This design was run with a modified .lib file in place of the original IHP SG13G2 PDK's. Gate delays, capacitances and power were changed (see the excerpt below), so these are not the results of the original IHP SG13G2. The PDK's .lef, .gds and wire RC files are unchanged.

<file path="src/rtl/encoder_position_ctrl_if.sv">
// Target-position handshake between a motion planner (master) and the position tracker (slave).
interface encoder_position_ctrl_if #(
    parameter int POS_W = 32
);
    logic                    tgt_valid;
    logic signed [POS_W-1:0] tgt_data;
    logic                    tgt_ready;

    modport master (output tgt_valid, output tgt_data, input tgt_ready);
    modport slave  (input tgt_valid, input tgt_data, output tgt_ready);
endinterface

</file>
<file path="src/rtl/encoder_position_ctrl.sv">
// Homing sequencer and signed position tracker fed by a quadrature decoder's direction codes.
// Define SOFT_LIMIT_EN to discard steps beyond POS_MIN/POS_MAX and fault instead.
module encoder_position_ctrl #(
    parameter int POS_W        = 32,
    parameter int HOME_TIMEOUT = 1000000,
    parameter int VEL_WINDOW   = 10000,
    parameter int TOL          = 2,
    parameter int POS_MIN      = -32768,
    parameter int POS_MAX      = 32767
) (
    input  logic                    clk,
    input  logic                    rst_n,
    input  logic [1:0]              dir,
    input  logic                    home_sw,
    input  logic                    start_home,
    input  logic                    clr_fault,
    encoder_position_ctrl_if.slave  tgt,
    output logic signed [POS_W-1:0] pos,
    output logic                    at_target,
    output logic signed [POS_W-1:0] vel,
    output logic                    vel_valid,
    output logic [7:0]              err_cnt,
    output logic [1:0]              state
);
    typedef enum logic [1:0] {
        IDLE   = 2'b00,
        HOMING = 2'b01,
        TRACK  = 2'b10,
        FAULT  = 2'b11
    } state_t;

    localparam int TO_W  = $clog2(HOME_TIMEOUT + 1);
    localparam int WIN_W = $clog2(VEL_WINDOW);
    localparam int PW1   = POS_W + 1;
    localparam logic [TO_W-1:0]         TO_LAST  = TO_W'(HOME_TIMEOUT - 1);
    localparam logic [WIN_W-1:0]        WIN_LAST = WIN_W'(VEL_WINDOW - 1);
    localparam logic signed [POS_W-1:0] LIM_LO   = POS_W'(POS_MIN);
    localparam logic signed [POS_W-1:0] LIM_HI   = POS_W'(POS_MAX);
    localparam logic signed [POS_W-1:0] ONE      = POS_W'(1);
    localparam logic [PW1-1:0]          TOL_V    = PW1'(TOL);

    state_t                  cur_st, nxt_st;
    logic                    sync1, sync2, sync_prev;
    logic                    home_rise;
    logic [TO_W-1:0]         to_cnt;
    logic [WIN_W-1:0]        win_cnt;
    logic signed [POS_W-1:0] target, nxt_target, nxt_pos, pos_snap;
    logic                    step_up, step_dn, limit_en, limit_hit, track_entry;
    logic [PW1-1:0]          diff, diff_abs;

    assign state         = cur_st;
    assign tgt.tgt_ready = (cur_st == TRACK);
    assign home_rise     = sync2 & ~sync_prev;
    assign step_up       = (dir == 2'b01);
    assign step_dn       = (dir == 2'b10);
    assign track_entry   = (cur_st != TRACK) && (nxt_st == TRACK);

`ifdef SOFT_LIMIT_EN
    assign limit_en = 1'b1;
`else
    assign limit_en = 1'b0;
`endif

    // Limits lie inside the representable range, so a blocked step can never have wrapped.
    assign limit_hit = limit_en && ((step_up && (pos >= LIM_HI)) || (step_dn && (pos <= LIM_LO)));

    // NOTE: every output of this block is assigned a default first so no latch is inferred.
    always_comb begin
        nxt_st     = cur_st;
        nxt_pos    = pos;
        nxt_target = target;
        case (cur_st)
            IDLE: begin
                if (start_home) nxt_st = HOMING;
            end
            HOMING: begin
                if (home_rise) begin
                    nxt_st     = TRACK;
                    nxt_pos    = '0;
                    nxt_target = '0;
                end else if (to_cnt == TO_LAST) begin
                    nxt_st = FAULT;
                end
            end
            TRACK: begin
                if (tgt.tgt_valid && tgt.tgt_ready) nxt_target = tgt.tgt_data;
                if (start_home)   nxt_st  = HOMING;
                else if (limit_hit) nxt_st = FAULT;
                else if (step_up) nxt_pos = pos + ONE;
                else if (step_dn) nxt_pos = pos - ONE;
            end
            FAULT: begin
                if (clr_fault) nxt_st = IDLE;
            end
            default: nxt_st = IDLE;
        endcase
    end

    // One extra bit keeps the distance exact even between the two range extremes.
    assign diff     = {nxt_pos[POS_W-1], nxt_pos} - {nxt_target[POS_W-1], nxt_target};
    assign diff_abs = diff[POS_W] ? (-diff) : diff;

    // NOTE: state registers use non-blocking assignments so every flop samples pre-edge values.
    always_ff @(posedge clk or negedge rst_n) begin
        if (!rst_n) begin
            cur_st    <= IDLE;
            sync1     <= 1'b0;
            sync2     <= 1'b0;
            sync_prev <= 1'b0;
            to_cnt    <= '0;
            win_cnt   <= '0;
            pos       <= '0;
            target    <= '0;
            pos_snap  <= '0;
            vel       <= '0;
            vel_valid <= 1'b0;
            at_target <= 1'b0;
            err_cnt   <= '0;
        end else begin
            cur_st    <= nxt_st;
            sync1     <= home_sw;
            sync2     <= sync1;
            sync_prev <= sync2;
            pos       <= nxt_pos;
            target    <= nxt_target;
            at_target <= (nxt_st == TRACK) && (diff_abs <= TOL_V);
            to_cnt    <= (cur_st == HOMING) ? to_cnt + TO_W'(1) : '0;
            vel_valid <= 1'b0;

            if (dir == 2'b11 && err_cnt != 8'hFF) err_cnt <= err_cnt + 8'd1;

            if (track_entry) begin
                win_cnt  <= '0;
                pos_snap <= '0;
                vel      <= '0;
            end else if (cur_st == TRACK) begin
                if (win_cnt == WIN_LAST) begin
                    win_cnt   <= '0;
                    vel       <= pos - pos_snap;
                    pos_snap  <= pos;
                    vel_valid <= 1'b1;
                end else begin
                    win_cnt <= win_cnt + WIN_W'(1);
                end
            end
        end
    end
endmodule

</file>
<file path="src/flat_wrapper.sv">
// flat-port wrapper written by rule: the top's interface ports become plain ports
module encoder_position_ctrl_flat 
#(
    parameter int POS_W        = 32,
    parameter int HOME_TIMEOUT = 1000000,
    parameter int VEL_WINDOW   = 10000,
    parameter int TOL          = 2,
    parameter int POS_MIN      = -32768,
    parameter int POS_MAX      = 32767
)
  (clk, rst_n, dir, home_sw, start_home, clr_fault, pos, at_target, vel, vel_valid, err_cnt, state, tgt_tgt_valid, tgt_tgt_data, tgt_tgt_ready);
  encoder_position_ctrl_if #(.POS_W(POS_W)) tgt_i ();
  input  logic clk;
  input  logic rst_n;
  input  logic [1:0] dir;
  input  logic home_sw;
  input  logic start_home;
  input  logic clr_fault;
  output logic signed [POS_W-1:0] pos;
  output logic at_target;
  output logic signed [POS_W-1:0] vel;
  output logic vel_valid;
  output logic [7:0] err_cnt;
  output logic [1:0] state;
  input wire logic [$bits(tgt_i.tgt_valid)-1:0] tgt_tgt_valid;
  input wire logic [$bits(tgt_i.tgt_data)-1:0] tgt_tgt_data;
  output wire logic [$bits(tgt_i.tgt_ready)-1:0] tgt_tgt_ready;
  assign tgt_i.tgt_valid = tgt_tgt_valid;
  assign tgt_i.tgt_data = tgt_tgt_data;
  assign tgt_tgt_ready = tgt_i.tgt_ready;
  encoder_position_ctrl #(.POS_W(POS_W), .HOME_TIMEOUT(HOME_TIMEOUT), .VEL_WINDOW(VEL_WINDOW), .TOL(TOL), .POS_MIN(POS_MIN), .POS_MAX(POS_MAX)) u_core (.clk(clk), .rst_n(rst_n), .dir(dir), .home_sw(home_sw), .start_home(start_home), .clr_fault(clr_fault), .tgt(tgt_i), .pos(pos), .at_target(at_target), .vel(vel), .vel_valid(vel_valid), .err_cnt(err_cnt), .state(state));
endmodule
</file>
<file path="config.mk">
export PLATFORM = ihp-sg13g2
export DESIGN_NAME = encoder_position_ctrl_flat
export DESIGN_NICKNAME = d
export VERILOG_FILES = /design/src/rtl/encoder_position_ctrl_if.sv /design/src/rtl/encoder_position_ctrl.sv /design/src/flat_wrapper.sv
export SDC_FILE = /design/constraint.sdc
export NUM_CORES = 1
export LEC_CHECK = 0
export BUFFER_PORTS_ARGS = -buffer_cell sg13g2_buf_2
export CAP_MARGIN = 0
export CORE_ASPECT_RATIO = 1.1
export CORE_MARGIN = 30
export CORE_UTILIZATION = 45
export CTS_CLUSTER_SIZE = 6
export DETAILED_ROUTE_END_ITERATION = 12
export GPL_TIMING_DRIVEN = 0
export LIB_FILES = /design/modified/sg13g2_stdcell_typ_1p20V_25C.lib
export PLACE_DENSITY = 0.73
export REMOVE_ABC_BUFFERS = 1
export SLEW_MARGIN = 20
export SYNTH_ARGS = -nofsm -noshare
export SYNTH_HDL_FRONTEND = slang
export SYNTH_SLANG_ARGS = --single-unit
</file>
<file path="constraint.sdc">
create_clock -name clk -period 5.79 [get_ports clk]
set_clock_uncertainty 0.15 [all_clocks]
set_input_delay 1.158 -clock clk [delete_from_list [all_inputs] [get_ports clk]]
set_output_delay 1.158 -clock clk [all_outputs]
set_load 0.1 [all_outputs]
</file>
<file path="ihp-sg13g2_excerpts/config.mk">
# From ihp-sg13g2/config.mk (excerpt)
# The design's config.mk overrides what is set with ?=.
export DONT_USE_CELLS += \
sg13g2_lgcp_1 \
sg13g2_sighold \
sg13g2_slgcp_1 \
sg13g2_dfrbp_2
export IO_PLACER_V ?= Metal2
export IO_PLACER_H ?= Metal3
export MIN_ROUTING_LAYER    ?= Metal2
export MAX_ROUTING_LAYER    ?= Metal5
</file>
<file path="ihp-sg13g2_excerpts/tech.lef">
# From ihp-sg13g2/lef/sg13g2_tech.lef (excerpt)
LAYER Metal1
  TYPE ROUTING ;
  DIRECTION HORIZONTAL ;
  PITCH 0.42 ;
  WIDTH 0.16 ;
END Metal1
LAYER Metal2
  TYPE ROUTING ;
  DIRECTION VERTICAL ;
  PITCH 0.48 ;
  WIDTH 0.20 ;
END Metal2
LAYER Metal3
  TYPE ROUTING ;
  DIRECTION HORIZONTAL ;
  PITCH 0.42 ;
  WIDTH 0.20 ;
END Metal3
LAYER Metal4
  TYPE ROUTING ;
  DIRECTION VERTICAL ;
  PITCH 0.48 ;
  WIDTH 0.20 ;
END Metal4
LAYER Metal5
  TYPE ROUTING ;
  DIRECTION HORIZONTAL ;
  PITCH 0.42 ;
  WIDTH 0.20 ;
END Metal5
# From ihp-sg13g2/lef/sg13g2_stdcell.lef (excerpt)
SITE CoreSite
  CLASS CORE ;
  SIZE 0.48 BY 3.78 ;
END CoreSite
</file>
<file path="ihp-sg13g2_excerpts/setRC.tcl">
# From ihp-sg13g2/setRC.tcl (excerpt)
# Resistance in kohm and capacitance in pF, per um of wire. Final timing uses extracted values instead.
set_layer_rc -layer Metal2 -resistance 2.53519E-03 -capacitance 1.69121E-04
set_layer_rc -layer Metal3 -resistance 1.54329E-03 -capacitance 1.82832E-04
set_layer_rc -layer Metal4 -resistance 6.31424E-04 -capacitance 1.66454E-04
set_layer_rc -layer Metal5 -resistance 6.84051E-04 -capacitance 8.57431E-05
set_wire_rc -signal -resistance 2.07259E-03 -capacitance 1.73072E-04
set_wire_rc -clock -resistance 2.48603E-03 -capacitance 1.44812E-04
</file>
<file path="ihp-sg13g2_excerpts/modified/cells.lib">
/* modified .lib (not the original values) */
/* An excerpt, not the whole library; the values are the modified ones that the flow read. It holds,
   for a selection of cell families, the type with the most total area after synthesis of run 1.
   Some cells of the worst setup path after layout of run 1 are included. Delay tables are given for
   some arcs of that path, cut to the rows and columns near its slews and loads. Where several
   tables fit an arc's edges, the slowest sets its delay; tables that set no delay on this path are
   left out. The other tables are samples, cut to their first index points. Other cells, attributes
   and tables are omitted. */
/* /design/modified/sg13g2_stdcell_typ_1p20V_25C.lib (modified) */
library (sg13g2_stdcell_typ_1p20V_25C) {
  delay_model : table_lookup;
  capacitive_load_unit (1,pf);
  leakage_power_unit : "1pW";
  time_unit : "1ns";
  voltage_unit : "1V";
  nom_voltage : 1.2;
  power_lut_template (POWER_7x7ds1) {
    variable_1 : input_transition_time;
    variable_2 : total_output_net_capacitance;
  }
  lu_table_template (TIMING_DELAY_7x7ds1) {
    variable_1 : input_net_transition;
    variable_2 : total_output_net_capacitance;
  }
  power_lut_template (passive_POWER_7x1ds1) {
    variable_1 : input_transition_time;
  }
  cell (sg13g2_a21oi_1) {
    area : 9.072;
    cell_leakage_power : 109.898;
    pin (Y) {
      direction : "output";
      function : "!((A1*A2)+B1)";
      max_capacitance : 0.3;
    }
    pin (A1) {
      direction : "input";
      capacitance : 0.0030742;
    }
    pin (A2) {
      direction : "input";
      capacitance : 0.00311048;
    }
    pin (B1) {
      direction : "input";
      capacitance : 0.00293586;
    }
  }
  cell (sg13g2_a221oi_1) {
    area : 14.5152;
    pin (Y) {
      direction : "output";
      function : "!((A1*A2)+(B1*B2)+C1)";
      max_capacitance : 0.3;
      timing () {
        related_pin : "B1";
        timing_sense : negative_unate;
        timing_type : combinational;
        when : "(A1 * !A2 * B2 * !C1)";
        cell_fall (TIMING_DELAY_7x7ds1) {
          index_1 ("0.0966, 0.174, 0.3294");
          index_2 ("0.001, 0.0234");
          values ( \
            "0.102723, 0.243213", \
            "0.129422, 0.292893", \
            "0.16661, 0.372036" \
          );
        }
      }
    }
    pin (A1) {
      direction : "input";
      capacitance : 0.00302588;
    }
    pin (A2) {
      direction : "input";
      capacitance : 0.00306252;
    }
    pin (B1) {
      direction : "input";
      capacitance : 0.00298302;
    }
    pin (B2) {
      direction : "input";
      capacitance : 0.003081;
    }
    pin (C1) {
      direction : "input";
      capacitance : 0.00291302;
    }
  }
  cell (sg13g2_and2_1) {
    area : 9.072;
    cell_leakage_power : 127.977;
    pin (X) {
      direction : "output";
      function : "(A*B)";
      max_capacitance : 0.3;
      timing () {
        related_pin : "A";
        timing_sense : positive_unate;
        timing_type : combinational;
        cell_rise (TIMING_DELAY_7x7ds1) {
          index_1 ("0.0186, 0.0966");
          index_2 ("0.001, 0.0234, 0.039");
          values ( \
            "0.0590048, 0.120223, 0.159119", \
            "0.0876536, 0.149738, 0.188566" \
          );
        }
      }
    }
    pin (A) {
      direction : "input";
      capacitance : 0.00180522;
    }
    pin (B) {
      direction : "input";
      capacitance : 0.00180065;
    }
  }
  cell (sg13g2_buf_1) {
    area : 7.2576;
    cell_leakage_power : 89.3568;
    pin (X) {
      direction : "output";
      function : "A";
      max_capacitance : 0.3;
      internal_power () {
        related_pin : "A";
        rise_power (POWER_7x7ds1) {
          index_1 ("0.0186, 0.0966, 0.174");
          index_2 ("0.001, 0.0234, 0.039");
          values ( \
            "0.0044001, 0.0047158, 0.0047077", \
            "0.00419115, 0.00444991, 0.00450905", \
            "0.0042204, 0.00441023, 0.00441687" \
          );
        }
      }
    }
    pin (A) {
      direction : "input";
      capacitance : 0.00187861;
    }
  }
  cell (sg13g2_buf_8) {
    area : 23.5872;
    pin (X) {
      direction : "output";
      function : "A";
      max_capacitance : 2.4;
      timing () {
        related_pin : "A";
        timing_sense : positive_unate;
        timing_type : combinational;
        cell_rise (TIMING_DELAY_7x7ds1) {
          index_1 ("0.0966, 0.174, 0.3294, 0.6408");
          index_2 ("0.001, 0.1872");
          values ( \
            "0.145202, 0.259927", \
            "0.183328, 0.301097", \
            "0.238458, 0.363145", \
            "0.31447, 0.453969" \
          );
        }
      }
    }
    pin (A) {
      direction : "input";
      capacitance : 0.0071096;
    }
  }
  cell (sg13g2_dfrbpq_1) {
    area : 48.9888;
    cell_leakage_power : 316.52;
    pin (Q) {
      direction : "output";
      function : "IQ";
      max_capacitance : 0.3;
      timing () {
        related_pin : "CLK";
        timing_sense : non_unate;
        timing_type : rising_edge;
        cell_rise (TIMING_DELAY_7x7ds1) {
          index_1 ("0.0186, 0.0966");
          index_2 ("0.001, 0.0234, 0.039");
          values ( \
            "0.159438, 0.225987, 0.270169", \
            "0.197761, 0.264896, 0.309197" \
          );
        }
      }
    }
    pin (CLK) {
      direction : "input";
      capacitance : 0.0026035;
      internal_power () {
        rise_power (passive_POWER_7x1ds1) {
          index_1 ("0.0186, 0.0966");
          values ( \
            "0.0104945, 0.0101275" \
          );
        }
      }
    }
    pin (D) {
      direction : "input";
      capacitance : 0.00133444;
    }
    pin (RESET_B) {
      direction : "input";
      capacitance : 0.00478146;
    }
    ff (IQ,IQN) {
      clear : "RESET_B'";
      clocked_on : "CLK";
      next_state : "D";
    }
  }
  cell (sg13g2_inv_1) {
    area : 5.4432;
    cell_leakage_power : 53.5527;
    pin (Y) {
      direction : "output";
      function : "!(A)";
      max_capacitance : 0.3;
      timing () {
        related_pin : "A";
        timing_sense : negative_unate;
        timing_type : combinational;
        cell_rise (TIMING_DELAY_7x7ds1) {
          index_1 ("0.0186, 0.0966, 0.174");
          index_2 ("0.001, 0.0234, 0.039");
          values ( \
            "0.0215929, 0.0891417, 0.134544", \
            "0.0418251, 0.133748, 0.180959", \
            "0.0519323, 0.169082, 0.221799" \
          );
        }
      }
    }
    pin (A) {
      direction : "input";
      capacitance : 0.00249468;
    }
  }
  cell (sg13g2_mux2_1) {
    area : 18.144;
    cell_leakage_power : 174.901;
    pin (X) {
      direction : "output";
      function : "(!S*A0)+(S*A1)";
      max_capacitance : 0.3;
      timing () {
        related_pin : "S";
        timing_sense : negative_unate;
        timing_type : combinational;
        when : "(A0 * !A1)";
        cell_fall (TIMING_DELAY_7x7ds1) {
          index_1 ("0.174, 0.3294, 0.6408");
          index_2 ("0.001, 0.0234, 0.039");
          values ( \
            "0.315024, 0.422419, 0.481748", \
            "0.364765, 0.472314, 0.531479", \
            "0.43752, 0.545108, 0.604428" \
          );
        }
      }
    }
    pin (A0) {
      direction : "input";
      capacitance : 0.00258591;
    }
    pin (A1) {
      direction : "input";
      capacitance : 0.00268269;
    }
    pin (S) {
      direction : "input";
      capacitance : 0.00469679;
    }
  }
  cell (sg13g2_nand2_1) {
    area : 7.2576;
    cell_leakage_power : 64.184;
    pin (Y) {
      direction : "output";
      function : "!(A*B)";
      max_capacitance : 0.3;
    }
    pin (A) {
      direction : "input";
      capacitance : 0.00219331;
    }
    pin (B) {
      direction : "input";
      capacitance : 0.00226337;
    }
  }
  cell (sg13g2_nand4_1) {
    area : 10.8864;
    pin (Y) {
      direction : "output";
      function : "!(A*B*C*D)";
      max_capacitance : 0.3;
      timing () {
        related_pin : "B";
        timing_sense : negative_unate;
        timing_type : combinational;
        cell_fall (TIMING_DELAY_7x7ds1) {
          index_1 ("0.0966, 0.174, 0.3294");
          index_2 ("0.001, 0.0234");
          values ( \
            "0.086423, 0.25029", \
            "0.102827, 0.27732", \
            "0.12653, 0.326477" \
          );
        }
      }
    }
    pin (A) {
      direction : "input";
      capacitance : 0.00218198;
    }
    pin (B) {
      direction : "input";
      capacitance : 0.00228786;
    }
    pin (C) {
      direction : "input";
      capacitance : 0.00230209;
    }
    pin (D) {
      direction : "input";
      capacitance : 0.0022795;
    }
  }
  cell (sg13g2_nor2_1) {
    area : 7.2576;
    cell_leakage_power : 80.4358;
    pin (Y) {
      direction : "output";
      function : "!(A+B)";
      max_capacitance : 0.3;
    }
    pin (A) {
      direction : "input";
      capacitance : 0.00246295;
    }
    pin (B) {
      direction : "input";
      capacitance : 0.00236444;
    }
  }
  cell (sg13g2_nor4_2) {
    area : 21.7728;
    pin (Y) {
      direction : "output";
      function : "!(A+B+C+D)";
      max_capacitance : 0.6;
      timing () {
        related_pin : "B";
        timing_sense : negative_unate;
        timing_type : combinational;
        cell_rise (TIMING_DELAY_7x7ds1) {
          index_1 ("0.0966, 0.174, 0.3294, 0.6408");
          index_2 ("0.001, 0.0468");
          values ( \
            "0.205564, 0.636336", \
            "0.231323, 0.669462", \
            "0.266815, 0.732275", \
            "0.309638, 0.844033" \
          );
        }
      }
    }
    pin (A) {
      direction : "input";
      capacitance : 0.00466469;
    }
    pin (B) {
      direction : "input";
      capacitance : 0.0046309;
    }
    pin (C) {
      direction : "input";
      capacitance : 0.00459437;
    }
    pin (D) {
      direction : "input";
      capacitance : 0.00448252;
    }
  }
  cell (sg13g2_o21ai_1) {
    area : 9.072;
    cell_leakage_power : 67.1192;
    pin (Y) {
      direction : "output";
      function : "!((A1+A2)*B1)";
      max_capacitance : 0.3;
      timing () {
        related_pin : "A2";
        timing_sense : negative_unate;
        timing_type : combinational;
        cell_rise (TIMING_DELAY_7x7ds1) {
          index_1 ("0.0966, 0.174, 0.3294");
          index_2 ("0.001, 0.0234");
          values ( \
            "0.124814, 0.357829", \
            "0.15413, 0.407249", \
            "0.196423, 0.499119" \
          );
        }
      }
      internal_power () {
        related_pin : "B1";
        rise_power (POWER_7x7ds1) {
          index_1 ("0.0186, 0.0966, 0.174");
          index_2 ("0.001, 0.0234");
          values ( \
            "0.00220946, 0.00287948", \
            "0.00200937, 0.00257155", \
            "0.00220282, 0.00238282" \
          );
        }
      }
    }
    pin (A1) {
      direction : "input";
      capacitance : 0.00354013;
    }
    pin (A2) {
      direction : "input";
      capacitance : 0.00350763;
    }
    pin (B1) {
      direction : "input";
      capacitance : 0.00337011;
    }
  }
  cell (sg13g2_or2_1) {
    area : 9.072;
    cell_leakage_power : 122.938;
    pin (X) {
      direction : "output";
      function : "(A+B)";
      max_capacitance : 0.3;
    }
    pin (A) {
      direction : "input";
      capacitance : 0.00190094;
    }
    pin (B) {
      direction : "input";
      capacitance : 0.00176878;
    }
  }
  cell (sg13g2_or4_1) {
    area : 14.5152;
    pin (X) {
      direction : "output";
      function : "(A+B+C+D)";
      max_capacitance : 0.3;
      timing () {
        related_pin : "C";
        timing_sense : positive_unate;
        timing_type : combinational;
        cell_fall (TIMING_DELAY_7x7ds1) {
          index_1 ("0.0186, 0.0966");
          index_2 ("0.001, 0.0234");
          values ( \
            "0.176212, 0.26805", \
            "0.203377, 0.295892" \
          );
        }
      }
    }
    pin (A) {
      direction : "input";
      capacitance : 0.00199264;
    }
    pin (B) {
      direction : "input";
      capacitance : 0.00192281;
    }
    pin (C) {
      direction : "input";
      capacitance : 0.00189758;
    }
    pin (D) {
      direction : "input";
      capacitance : 0.00183436;
    }
  }
  cell (sg13g2_xnor2_1) {
    area : 14.5152;
    cell_leakage_power : 118.808;
    pin (Y) {
      direction : "output";
      function : "!(A^B)";
      max_capacitance : 0.3;
      timing () {
        related_pin : "A";
        timing_sense : non_unate;
        timing_type : combinational;
        cell_rise (TIMING_DELAY_7x7ds1) {
          index_1 ("0.0186, 0.0966");
          index_2 ("0.001, 0.0234");
          values ( \
            "0.0772425, 0.264709", \
            "0.116352, 0.310388" \
          );
        }
      }
    }
    pin (A) {
      direction : "input";
      capacitance : 0.0053407;
    }
    pin (B) {
      direction : "input";
      capacitance : 0.00483389;
    }
  }
}
</file>
The following results are with the modified .lib, not the original.
# The excerpt's cells in the synthesized netlist of run 1
# lib_cell count area_um2
set synth_cells_by_type {}
lappend synth_cells_by_type {dfrbpq_1 177 8671.0}
lappend synth_cells_by_type {buf_1 198 1437.0}
lappend synth_cells_by_type {o21ai_1 159 1442.4}
lappend synth_cells_by_type {nand2_1 197 1429.7}
lappend synth_cells_by_type {a21oi_1 134 1215.6}
lappend synth_cells_by_type {nor2_1 157 1139.4}
lappend synth_cells_by_type {xnor2_1 77 1117.7}
lappend synth_cells_by_type {nand4_1 59 642.3}
lappend synth_cells_by_type {inv_1 112 609.6}
lappend synth_cells_by_type {a221oi_1 37 537.1}
lappend synth_cells_by_type {and2_1 53 480.8}
lappend synth_cells_by_type {mux2_1 26 471.7}
lappend synth_cells_by_type {or2_1 28 254.0}
lappend synth_cells_by_type {or4_1 17 246.8}
lappend synth_cells_by_type {buf_8 10 235.9}
lappend synth_cells_by_type {nor4_2 5 108.9}
lappend synth_cells_by_type {{other types (21)} 609 6589.6}
lappend synth_cells_by_type {total 2055 26629.6}

# Cell delays on the worst setup path of the routed design of run 1
# Extracted parasitics: loads include the wires, and delays are computed at the effective capacitance, not at the whole load.
dict set report layout_path_start {
  kind {input to register}
  input_arrival_ns 1.1580
}
# lib_cell pins edges input_wire_delay_ns input_transition_ns fanout load_cap_pF cell_delay_ns t_out_ns
set layout_path_arcs {}
lappend layout_path_arcs {buf_4 {A to X} {rise to rise} 0.0001 0.0002 7 0.0336 0.1355 1.2936}
lappend layout_path_arcs {nor2b_2 {B_N to Y} {rise to rise} 0.0006 0.0743 2 0.0161 0.2345 1.5286}
lappend layout_path_arcs {buf_8 {A to X} {rise to rise} 0.0001 0.1304 8 0.0359 0.1834 1.7122}
lappend layout_path_arcs {mux2_1 {A0 to X} {rise to rise} 0.0000 0.0544 3 0.0218 0.2580 1.9702}
lappend layout_path_arcs {a22oi_1 {A1 to Y} {rise to fall} 0.0005 0.1663 2 0.0084 0.1786 2.1492}
lappend layout_path_arcs {a22oi_1 {B1 to Y} {fall to rise} 0.0000 0.1449 2 0.0136 0.2426 2.3918}
lappend layout_path_arcs {a221oi_1 {B1 to Y} {rise to fall} 0.0002 0.2108 1 0.0059 0.1760 2.5680}
lappend layout_path_arcs {o21ai_1 {A2 to Y} {fall to rise} 0.0000 0.1488 1 0.0068 0.2083 2.7764}
lappend layout_path_arcs {buf_2 {A to X} {rise to rise} 0.0001 0.1652 3 0.0162 0.2155 2.9920}
lappend layout_path_arcs {nor2_2 {B to Y} {rise to fall} 0.0003 0.0746 3 0.0152 0.0939 3.0862}
lappend layout_path_arcs {buf_1 {A to X} {fall to fall} 0.0002 0.1089 3 0.0118 0.1797 3.2661}
lappend layout_path_arcs {or4_1 {C to X} {fall to fall} 0.0002 0.0726 4 0.0229 0.2847 3.5509}
lappend layout_path_arcs {a21oi_2 {A1 to Y} {fall to rise} 0.0006 0.1135 3 0.0252 0.1961 3.7476}
lappend layout_path_arcs {buf_8 {A to X} {rise to rise} 0.0004 0.1857 7 0.0313 0.2067 3.9547}
lappend layout_path_arcs {a21o_2 {A1 to X} {rise to rise} 0.0002 0.0555 7 0.0302 0.2041 4.1590}
lappend layout_path_arcs {a21oi_1 {A2 to Y} {rise to fall} 0.0006 0.1035 2 0.0072 0.1371 4.2967}
lappend layout_path_arcs {o21ai_1 {A2 to Y} {fall to rise} 0.0000 0.1035 2 0.0129 0.2516 4.5484}
lappend layout_path_arcs {mux2_1 {S to X} {rise to fall} 0.0002 0.2306 1 0.0087 0.3700 4.9186}
lappend layout_path_arcs {a221oi_1 {B1 to Y} {fall to rise} 0.0002 0.0830 1 0.0062 0.2190 5.1378}
lappend layout_path_arcs {nand4_1 {D to Y} {rise to fall} 0.0001 0.1922 1 0.0092 0.1770 5.3150}
lappend layout_path_arcs {nor4_2 {A to Y} {fall to rise} 0.0002 0.1310 1 0.0120 0.3281 5.6433}
lappend layout_path_arcs {nand4_1 {B to Y} {rise to fall} 0.0003 0.2572 1 0.0157 0.2386 5.8822}
lappend layout_path_arcs {nor4_2 {B to Y} {fall to rise} 0.0005 0.1978 1 0.0099 0.3230 6.2056}
dict set report layout_path_end {
  t_arrival_ns 6.2058
  required_ns 6.0535
  setup_slack_ns -0.1523
}

The following results are with the modified .lib, not the original.
==> qor.txt, run 1 <==
Root buf cell = buf_8
Post-synth top flop = dfrbpq_1
Port bufs = 116
Metal4 routed WL = 7.309 mm
Routed WL = 65.84 mm
Antenna diode count = 0
Hold Crit Class = flop to flop
Final Hold Vio Count = 0
Chip width = 292.0 um
PwrDens = 234.0 nW/um^2
Synth-to-layout area growth = 10.47%
Syn Area/Cell = 12.96 sq um
Post-synth top area cell = dfrbpq_1
ANT nets after route = 0
Boundary Pins = 117
Commonest cells in the netlist = buf_1 (198), nand2_1 (197), dfrbpq_1 (177), o21ai_1 (159), nor2_1 (157)
Initial Util = 0.4545
Seq/Total Area, Yosys = 0.3256
Cell area after layout = 29,420 sq um
Max Root-Sink Buffers = 3
CP Class = primary input to flop
Metal2 wire length = 31.37 mm
Total grt overflow = 0
Die Ht = 315.1 um
Die ar. = 92,010 sq um
Reg clk slew, reported paths = 0.04 ns
Unrepaired setup endpoints after global routing = true
Share of layout cells above drive strength 1 = 0.1267
Taps Inserted = 0
Routability-driven placement congestion ratio = 0.5098
Initial antenna violation count = 0
DR top layer = Metal5
Slew Viols, Final = 0
Worst EP arrival = 6.21 ns
Post-layout util = 0.5021
DR vias = 15,630
Smallest setup slack after layout = -0.1523 ns
CTS tree = done
First-pass GRT wire length = 96.33 mm
Yosys Warn Count = 1
Placed Cells = 2,033
Largest net degree at the start of global routing = 17
MaxCap Viol Count = 0
Startpoint types = primary input
VDD IR max = 14,540 uV
CTS Buf Count = 49
Floorplan row count = 67
Vias in the first global route = 13,830
Tcrit/Tclk final = 1.026
Hpwl dp = 50.50 mm
Fmax = 0.1683 GHz
Synth top area cells = dfrbpq_1 (33%), o21ai_1 (5.4%), buf_1 (5.4%), nand2_1 (5.4%), a21oi_1 (4.6%)
Maximum fanout along the worst path = 8
Final nets = 2,244
Max-fanout violation count = 1
Non-filler cells, final = 2,217
Status = finished, violations left
CORE AREA = 58,590 sq um
FF+latch count, synth = 177
Cells after Synth = 2,055
Setup violators final = 1
Leak = 1266 nW
Placed Area = 26,100 sq um
Worst-Margin Slew = 0.5547 ns
Failing checks = max-fanout violations, negative setup slack
Post-synth design cell area = 26,630 sq um
DR pass1 iterations = 5
Initial drt markers = 1,339
Pre-CTS setup slack = -2.401 ns
Relative slew margins = 0.7788
Vias/cell = 7.048
Clock Latency Late Sink = 0.61 ns
Fin Setup TNS = -0.1523 ns
Clock sinks = 177
H-Tree Depth = 5
Req. time, crit path = 6.05 ns
Crit path time final = 5.942 ns
Metal3 WL = 26.95 mm
Yosys cell types = 37
Wire length per cell = 29.70 um
Count leader, synth = buf_1
Detailed-route DRC error count = 0
Crit. End Element = flop
Yosys top cell area share = 0.3256
Global Route Usage Sum = 0.08894
-- cell usage in the layout, fill, tap and decap left out, types with 11 or more instances in the layout --
cell type    n
buf_1      233
nand2_1    194
dfrbpq_1   175
o21ai_1    159
nor2_1     151
buf_2      140
a21oi_1    127
inv_1      124
nand3_1    117
xnor2_1     77
nor3_1      66
nand4_1     59
a22oi_1     56
buf_8       55
and2_1      53
nand2b_1    46
a221oi_1    37
a21o_1      37
xor2_1      34
nor2b_1     29
or2_1       28
mux2_1      22
buf_16      21
and3_1      20
nor4_1      20
and4_1      20
or3_1       19
or4_1       17
nand3b_1    16
nor4_2      11
-- power breakdown --
part,switching [mW],internal (mW),total (mW)
combinational,2.45,1.52,3.96
sequential,0.0683,1.82,1.89
clock,0.392,0.641,1.03
total,2.91,3.98,6.88
-- metrics by stage --
step	power [mW]	hold WS, ns
after floorplan	4.453	0.03705
after global placement	5.202	0.03853
after detailed placement	5.382	0.04170
after CTS	6.613	0.06076
after global routing	7.295	0.06417
final	6.884	0.05289
-- metal layers --
layer	vias to the layer above	global-route usage
Metal5	-	0
Metal4	27	0.007138
Metal3	1022	0.1300
Metal2	7180	0.2296
Metal1	7397	-
-- registers in the layout, summed over array words and instances, names as in the netlist --
name,cells
u_core.sync1,1
u_core.vel_valid,1
u_core.state,2
u_core.err_cnt,8
u_core.sync2,1
u_core.target,32
u_core.vel,32
u_core.win_cnt,14
u_core.pos_snap,32
u_core.sync_prev,1
u_core.pos,32
u_core.to_cnt,20
u_core.at_target,1
-- path summary, 6_finish.rpt --
check	startpoint	end	slack [ns]	depth (start not counted)
max	dir[0]	u_core.at_target	-0.15	23
min	u_core.sync1	u_core.sync2	0.05	0
max reg2reg	u_core.state[0]	u_core.at_target	-0.01	24
min reg2reg	u_core.sync1	u_core.sync2	0.05	0
max in group asynchronous	rst_n	u_core.pos[28]	2.71	6
min in group asynchronous	rst_n	u_core.vel[2]	1.31	3
-- kinds of logic (layout without fill, tap and decap cells) --
group                  after synthesis  in the layout  share of synthesized area
AND/OR/NAND/NOR                    892            892                     0.3037
flip-flops                         177            177                     0.3256
multiplexers                        27             27                    0.01846
XOR/XNOR                           111            111                    0.06050
buffers and inverters              421            583                     0.1291
AO/OA/AOI/OAI                      427            427                     0.1626
-- final cells by class --
class | count | area, sq um
clock buffer | 49 | 1504
sequential | 177 | 8675
fill | 3393 | 29170
clock inverter | 15 | 81.65
timing repair buffer | 405 | 3779
inverter | 114 | 651.4
multi-input combinational | 1457 | 14730
-- worst max-delay path, stage by stage --
cell and delay, ns:
buf_4 0.14, nor2b_2 0.23, buf_8 0.18, mux2_1 0.26
a22oi_1 0.18, a22oi_1 0.24, a221oi_1 0.18, o21ai_1 0.21
buf_2 0.22, nor2_2 0.09, buf_1 0.18, or4_1 0.28
a21oi_2 0.20, buf_8 0.21, a21o_2 0.20, a21oi_1 0.14
o21ai_1 0.25, mux2_1 0.37, a221oi_1 0.22, nand4_1 0.18
nor4_2 0.33, nand4_1 0.24, nor4_2 0.32
-- what timing repair did --
item | CTS | global route
endpoints found under the setup margin | 1 | 1
setup buffers | 50 | 74
hold buffers | 0 | 0
gates cloned | 0 | 0
resized for setup | 75 | 79
pin swaps | 27 | 34
No activity file was read; power rests on OpenSTA's default activity.
==> run 2: changes to the inputs <==
--- a/config.mk
+++ b/config.mk
@@ -15,7 +15,6 @@
 export GPL_TIMING_DRIVEN = 0
 export LIB_FILES = /design/modified/sg13g2_stdcell_typ_1p20V_25C.lib
 export PLACE_DENSITY = 0.73
-export REMOVE_ABC_BUFFERS = 1
 export SLEW_MARGIN = 20
 export SYNTH_ARGS = -nofsm -noshare
 export SYNTH_HDL_FRONTEND = slang
The following results are with the modified .lib, not the original.
==> run 2 against run 1 <==
The run still ends with max-fanout violations, negative setup slack unresolved. Core utilization grew 2.5 points. Combinational power grew 6.8%. Critical path depth grew 4. Power grew 3.8%. Register-to-register slack lost 0.11 ns. Die area is the same. Count of clock-buffer cells in the layout is the same. Critical path type unchanged. Critical endpoint unchanged.
==> qor.txt, run 2 (same netlist as run 1, synthesis figures left out) <==
DR vias = 15,980 (+2.3%)
Floorplan row count = 67 (unchanged)
Routed WL = 69.51 mm (+5.6%)
Final nets = 2,422 (+7.9%)
DR pass1 iterations = 6 (+1)
Hold Crit Class = flop to flop
Fmax = 0.1680 GHz (-0.14%)
Clock Latency Late Sink = 0.60 ns (about the same)
Pre-CTS setup slack = -1.952 ns (+0.4485 ns)
Antenna diode count = 0 (unchanged)
WHS = 0.05108 ns (-0.001809 ns)
PwrDens = 231.4 nW/um^2 (-1.1%)
Total grt overflow = 0 (unchanged)
Cell area after layout = 30,880 sq um (+5.0%)
CP most frequent cell = buf_4
Multi-input logic area = 14,650 sq um (-0.57%)
Global Route Usage Sum = 0.09691 (+0.007965)
Smallest setup slack after layout = -0.1607 ns (-0.008396 ns)
Largest net degree at the start of global routing = 17 (unchanged)
ANT nets after route = 0 (unchanged)
Total power = 7.144 mW (+3.8%)
Root buf cell = buf_8
Die Ht = 315.1 um (unchanged)
Hpwl dp = 54.99 mm (+8.9%)
Metal3 WL = 28.89 mm (+7.2%)
Chip width = 292.0 um (unchanged)
CORE AREA = 58,590 sq um (unchanged)
Die ar. = 92,010 sq um (unchanged)
Leak = 1213 nW (-4.2%)
Boundary Pins = 117 (unchanged)
Layout fillers = 3,423 (+0.88%)
Synth-to-layout area growth = 15.95%
Max stage delay on crit path = 0.38 ns (about the same)
Final Hold Vio Count = 0 (unchanged)
Worst EP arrival = 6.21 ns (about the same)
Taps Inserted = 0 (unchanged)
H-Tree Depth = 5 (unchanged)
Most frequent cells in the layout = buf_1 (322), nand2_1 (197), buf_2 (188)
Post-CTS Hold Buffers = 0 (unchanged)
CTS tree = done
Fin Setup TNS = -0.1607 ns (-0.008396 ns)
Startpoint types = primary input
Placed Area = 28,510 sq um (+9.3%)
Vias/cell = 6.673 (-5.3%)
Routability-driven placement congestion ratio = 0.5242 (+2.8%)
Share of layout cells above drive strength 1 = 0.1445 (+0.01772)
Relative slew margins = 0.8153 (+0.03650)
Clock sinks = 177 (unchanged)
CP Class = primary input to flop
Maximum fanout along the worst path = 8 (unchanged)
First-pass GRT wire length = 104.2 mm (+8.1%)
Slew Viols, Final = 0 (unchanged)
Tcrit/Tclk final = 1.028 (+0.001450)
Crit. End Element = flop
Commonest non-fill, non-tap cell in the layout = buf_1
Non-filler cells, final = 2,395 (+8.0%)
Max Root-Sink Buffers = 3 (unchanged)
Vias in the first global route = 15,030 (+8.7%)
Placed Cells = 2,286 (+12%)
Failing checks = max-fanout violations, negative setup slack
Status = finished, violations left
Setup violators final = 1 (unchanged)
Port bufs = 112 (-3.4%)
Syn_nets = 2,095
MaxCap Viol Count = 0 (unchanged)
Reg clk slew, reported paths = 0.05 ns (about the same)
Detailed-route DRC error count = 0 (unchanged)
Critical-path top delay cell = a221oi_1
Metal2 wire length = 33.51 mm (+6.8%)
Post-layout util = 0.5270 (+0.02490)
Initial antenna violation count = 0 (unchanged)
Initial Util = 0.4545 (unchanged)
Crit path time final = 5.951 ns (+0.008396 ns)
VDD IR max = 10,390 uV (-28%)
Max-fanout violation count = 1 (unchanged)
Wire length per cell = 29.02 um (-2.3%)
Req. time, crit path = 6.04 ns (about the same)
Sequential cell area = 8671 sq um (about the same)
Metal4 routed WL = 6.946 mm (-5.0%)
Initial drt markers = 1,389 (+3.7%)
CTS Buf Count = 49 (unchanged)
Unrepaired setup endpoints after global routing = true
Worst-Margin Slew = 0.4632 ns (-0.09153 ns)
run 2: power breakdown:
| part | internal [mW] | switching, mW | total (mW) |
|---|---|---|---|
| clock | 0.641 | 0.398 | 1.04 |
| combinational | 1.72 | 2.51 | 4.23 |
| sequential | 1.82 | 0.0572 | 1.87 |
run 2: area by class of cell:
type | instances | share of cell area
multi-input cells | 1457 | 0.4743
flip-flops and latches | 177 | 0.2808
clock buffers | 49 | 0.04871
repair buffers | 286 | 0.08285
inverters | 114 | 0.02027
plain buffers | 297 | 0.09043
clock inverters | 15 | 0.002644
run 2: what timing repair did:
| item | CTS | global route |
|---|---|---|
| resized for setup | 93 | 9 |
| hold endpoints to repair | 0 | 0 |
| setup buffers | 57 | 0 |
| endpoints found under the setup margin | 1 | 1 |
| pin swaps | 26 | 1 |
run 2: layer usage:
metal | track usage | vias up | part of all wire
Metal1 | - | 7746 | -
Metal2 | 0.2406 | 7293 | 0.48
Metal3 | 0.1447 | 920 | 0.42
Metal4 | 0.01353 | 22 | 0.10
Metal5 | 0 | - | 0.0022
run 2: final timing paths:
kind	startpoint	to	slack [ns]	cells after the start
max	dir[0]	u_core.at_target	-0.16	27
min	u_core.sync1	u_core.sync2	0.05	0
max reg2reg	u_core.state[1]	u_core.at_target	-0.12	34
min reg2reg	u_core.sync1	u_core.sync2	0.05	0
max in group asynchronous	rst_n	u_core.vel[5]	2.63	6
min in group asynchronous	rst_n	u_core.vel[29]	1.44	3
run 2: critical path: cells and delay by family:
kind	cells	cell delay (ns)
AO/OA/AOI/OAI	8	1.46
buffers and inverters	9	1.56
multiplexers	2	0.44
AND/OR/NAND/NOR	8	1.58
==> run 3: changes to the inputs <==
--- a/config.mk
+++ b/config.mk
@@ -14,7 +14,7 @@
 export DETAILED_ROUTE_END_ITERATION = 12
 export GPL_TIMING_DRIVEN = 0
 export LIB_FILES = /design/modified/sg13g2_stdcell_typ_1p20V_25C.lib
-export PLACE_DENSITY = 0.73
+export PLACE_DENSITY = 0.71
 export SLEW_MARGIN = 20
 export SYNTH_ARGS = -nofsm -noshare
 export SYNTH_HDL_FRONTEND = slang
==> constraint.sdc (replaced) <==
create_clock -name clk -period 7.55 [get_ports clk]
set_clock_uncertainty 0.15 [all_clocks]
set_input_delay 1.51 -clock clk [delete_from_list [all_inputs] [get_ports clk]]
set_output_delay 1.51 -clock clk [all_outputs]
set_load 0.1 [all_outputs]
The following results are with the modified .lib, not the original.
==> run 3 against run 2 <==
The flow finishes with violations (max-fanout violations). Global-route usage down 0.20 points. Combinational power shrank 28%. Routed wire length is 2.6% lower. Non-clock buffer count down 45. Via count shrank 2.9%. Sequential power down 23%. Design area down 2.5%. Worst setup slack better by 0.55 ns. Worst hold slack lost 0.00056 ns. Clock power shrank 23%. Critical path depth increased by 3. Largest power group unchanged.
==> qor.txt, run 3 (same netlist as run 1, synthesis figures left out) <==
Taps Inserted = 0 (unchanged)
Fin Setup TNS = 0 ns (+0.1607 ns)
Setup violators final = 0 (-1)
MaxCap Viol Count = 0 (unchanged)
R2R setup slack = 0.53 ns (+0.65 ns)
Combinational share of power = 0.578 (-0.014)
CP most frequent cell = buf_4
Commonest non-fill, non-tap cell in the layout = buf_1
Chip width = 292.0 um (unchanged)
Crit path time final = 7.162 ns
First-pass GRT wire length = 102.2 mm (-1.9%)
Post-CTS Hold Buffers = 0 (unchanged)
Startpoint types = primary input
Critical R2R Launch = u_core.state[1]
Smallest setup slack after layout = 0.3880 ns (+0.5487 ns)
Critical-path top delay cell = nor4_2
Die ar. = 92,010 sq um (unchanged)
Largest net degree at the start of global routing = 17 (unchanged)
Floorplan row count = 67 (unchanged)
Max-fanout violation count = 1 (unchanged)
Leak = 1228 nW (+1.2%)
Global Route Usage Sum = 0.09491 (-0.001994)
Die Ht = 315.1 um (unchanged)
Internal = 3.093 mW (-26%)
Clock sinks = 177 (unchanged)
Layout fillers = 3,503 (+2.3%)
Clk pwr share = 0.151 (+0.005)
Antenna diode count = 0 (unchanged)
Final nets = 2,377 (-1.9%)
Initial antenna violation count = 0 (unchanged)
WHS = 0.05053 ns (-0.0005571 ns)
Routed WL = 67.71 mm (-2.6%)
WHS Endpoint = u_core.sync2
Req. time, crit path = 7.79 ns (+1.75 ns)
Worst-Margin Slew = 0.6046 ns (+0.1414 ns)
Crit. End Element = flop
DR vias = 15,510 (-2.9%)
Reg clk slew, reported paths = 0.05 ns (about the same)
Routability-driven placement congestion ratio = 0.5176 (-1.3%)
DR pass1 iterations = 5 (-1)
Top Family by Delay on Critical Path = buffers and inverters
Fmax = 0.1396 GHz
Clock Latency Late Sink = 0.60 ns (about the same)
Boundary Pins = 117 (unchanged)
ANT nets after route = 0 (unchanged)
VDD IR max = 3174 uV (-69%)
Detailed-route DRC error count = 0 (unchanged)
Worst EP arrival = 7.40 ns (+1.19 ns)
Critical path origin = start_home
Initial drt markers = 1,117 (-20%)
Worst reg2reg path depth = 32 (-5.9%)
Max stage delay on crit path = 0.37 ns (about the same)
Maximum fanout along the worst path = 8 (unchanged)
Syn_nets = 2,095 (unchanged)
Share of layout cells above drive strength 1 = 0.1247 (-0.01979)
Final Hold Vio Count = 0 (unchanged)
Sw frac = 0.4164 (+0.001368)
Total grt overflow = 0 (unchanged)
Port bufs = 112 (unchanged)
H-Tree Depth = 5 (unchanged)
Sw Pwr = 2.208 mW (-26%)
Relative slew margins = 0.7589 (-0.05641)
Hpwl dp = 55.02 mm (about the same)
Tcrit/Tclk final = 0.9486
Max Root-Sink Buffers = 3 (unchanged)
PwrDens = 176.1 nW/um^2 (-24%)
Most frequent cells in the layout = buf_1 (311), nand2_1 (197), buf_2 (178)
CP Class = primary input to flop
Vias in the first global route = 14,850 (-1.2%)
Buf/Inv on CP = 16 (+7)
Status = finished, violations left
Root buf cell = buf_8
Wire length per cell = 28.81 um (-0.71%)
Reg-to-Reg End = u_core.at_target
Initial Util = 0.4545 (unchanged)
CTS tree = done
Hold Startpoint = u_core.sync1
Slew Viols, Final = 0 (unchanged)
Hold depth = 0 (unchanged)
Failing checks = max-fanout violations
Reg power frac = 0.271 (+0.009)
Post-layout util = 0.5139 (-0.01307)
CTS Buf Count = 49 (unchanged)
CORE AREA = 58,590 sq um (unchanged)
Total power = 5.303 mW (-26%)
Synth-to-layout area growth = 13.07%
Vias/cell = 6.601 (-1.1%)
Hold Crit Class = flop to flop
Pre-CTS setup slack = -0.5931 ns (+1.359 ns)
-- run 3: area by class of cell --
cell class | count | area [sq um] | share of cell area
Clock buffer | 49 | 1504 | 0.04995
Sequential cell | 177 | 8671 | 0.2879
Clock inverter | 15 | 81.65 | 0.002711
Multi-Input combinational cell | 1457 | 14530 | 0.4824
Inverter | 114 | 624.2 | 0.02073
Buffer | 307 | 2816 | 0.09351
Timing Repair Buffer | 231 | 1889 | 0.06272
-- run 3: worst max-delay path by stage --
| stage | slack, ns | endpoint | cells past startpoint |
|---|---|---|---|
| 2_1_floorplan | 1.41 | u_core.at_target | 28 |
| 3_3_place_gp | 0.41 | u_core.at_target | 26 |
| 3_5_place_dp | -0.59 | u_core.at_target | 30 |
| 4_1_cts | 0.02 | u_core.at_target | 30 |
| 5_1_grt | -0.007 | u_core.at_target | 28 |
| 6_report | 0.39 | u_core.at_target | 30 |
-- run 3: layer usage --
layer / vias to the layer above / share of wire / global-route usage / wire [um]
Metal1: 7640 / - / - / -
Metal4: 23 / 0.069 / 0.006065 / 4684
Metal5: - / 0.0016 / 0 / 108
Metal2: 7160 / 0.50 / 0.2381 / 33560
Metal3: 689 / 0.43 / 0.1454 / 29360
-- run 3: stage by stage --
step,area [sq um],instances
after floorplan,26630,2055
after global placement,27650,2167
after detailed placement,28500,2284
after CTS,30080,2348
after global routing,30110,2350
final,30110,2350
-- run 3: repair_timing --
action / in CTS / in global routing
pin swaps: 0 / 2
endpoints found under the hold margin: 0 / 0
gates resized for setup: 1 / 6
endpoints found under the setup margin: 1 / 1
setup buffers: 0 / 2
-- run 3: power groups by stage --
stage               logic, mW  clock network, mW  registers (mW)
floorplan                2.08                  0            1.63
global placement         2.85                  0            1.47
detailed placement       2.99                  0            1.46
CTS                      3.01              0.802            1.44
global route             3.35              0.843            1.45
finish                   3.06              0.799            1.44
-- run 3: worst reg2reg max path: cells and delay by family, from the launching register on --
| kind | cells | stage delay, ns |
|---|---|---|
| mux | 1 | 0.29 |
| xor+xnor | 1 | 0.14 |
| simple gates | 10 | 1.96 |
| compound gates | 3 | 0.68 |
| flops | 1 | 0.21 |
| buf+inv | 17 | 3.42 |
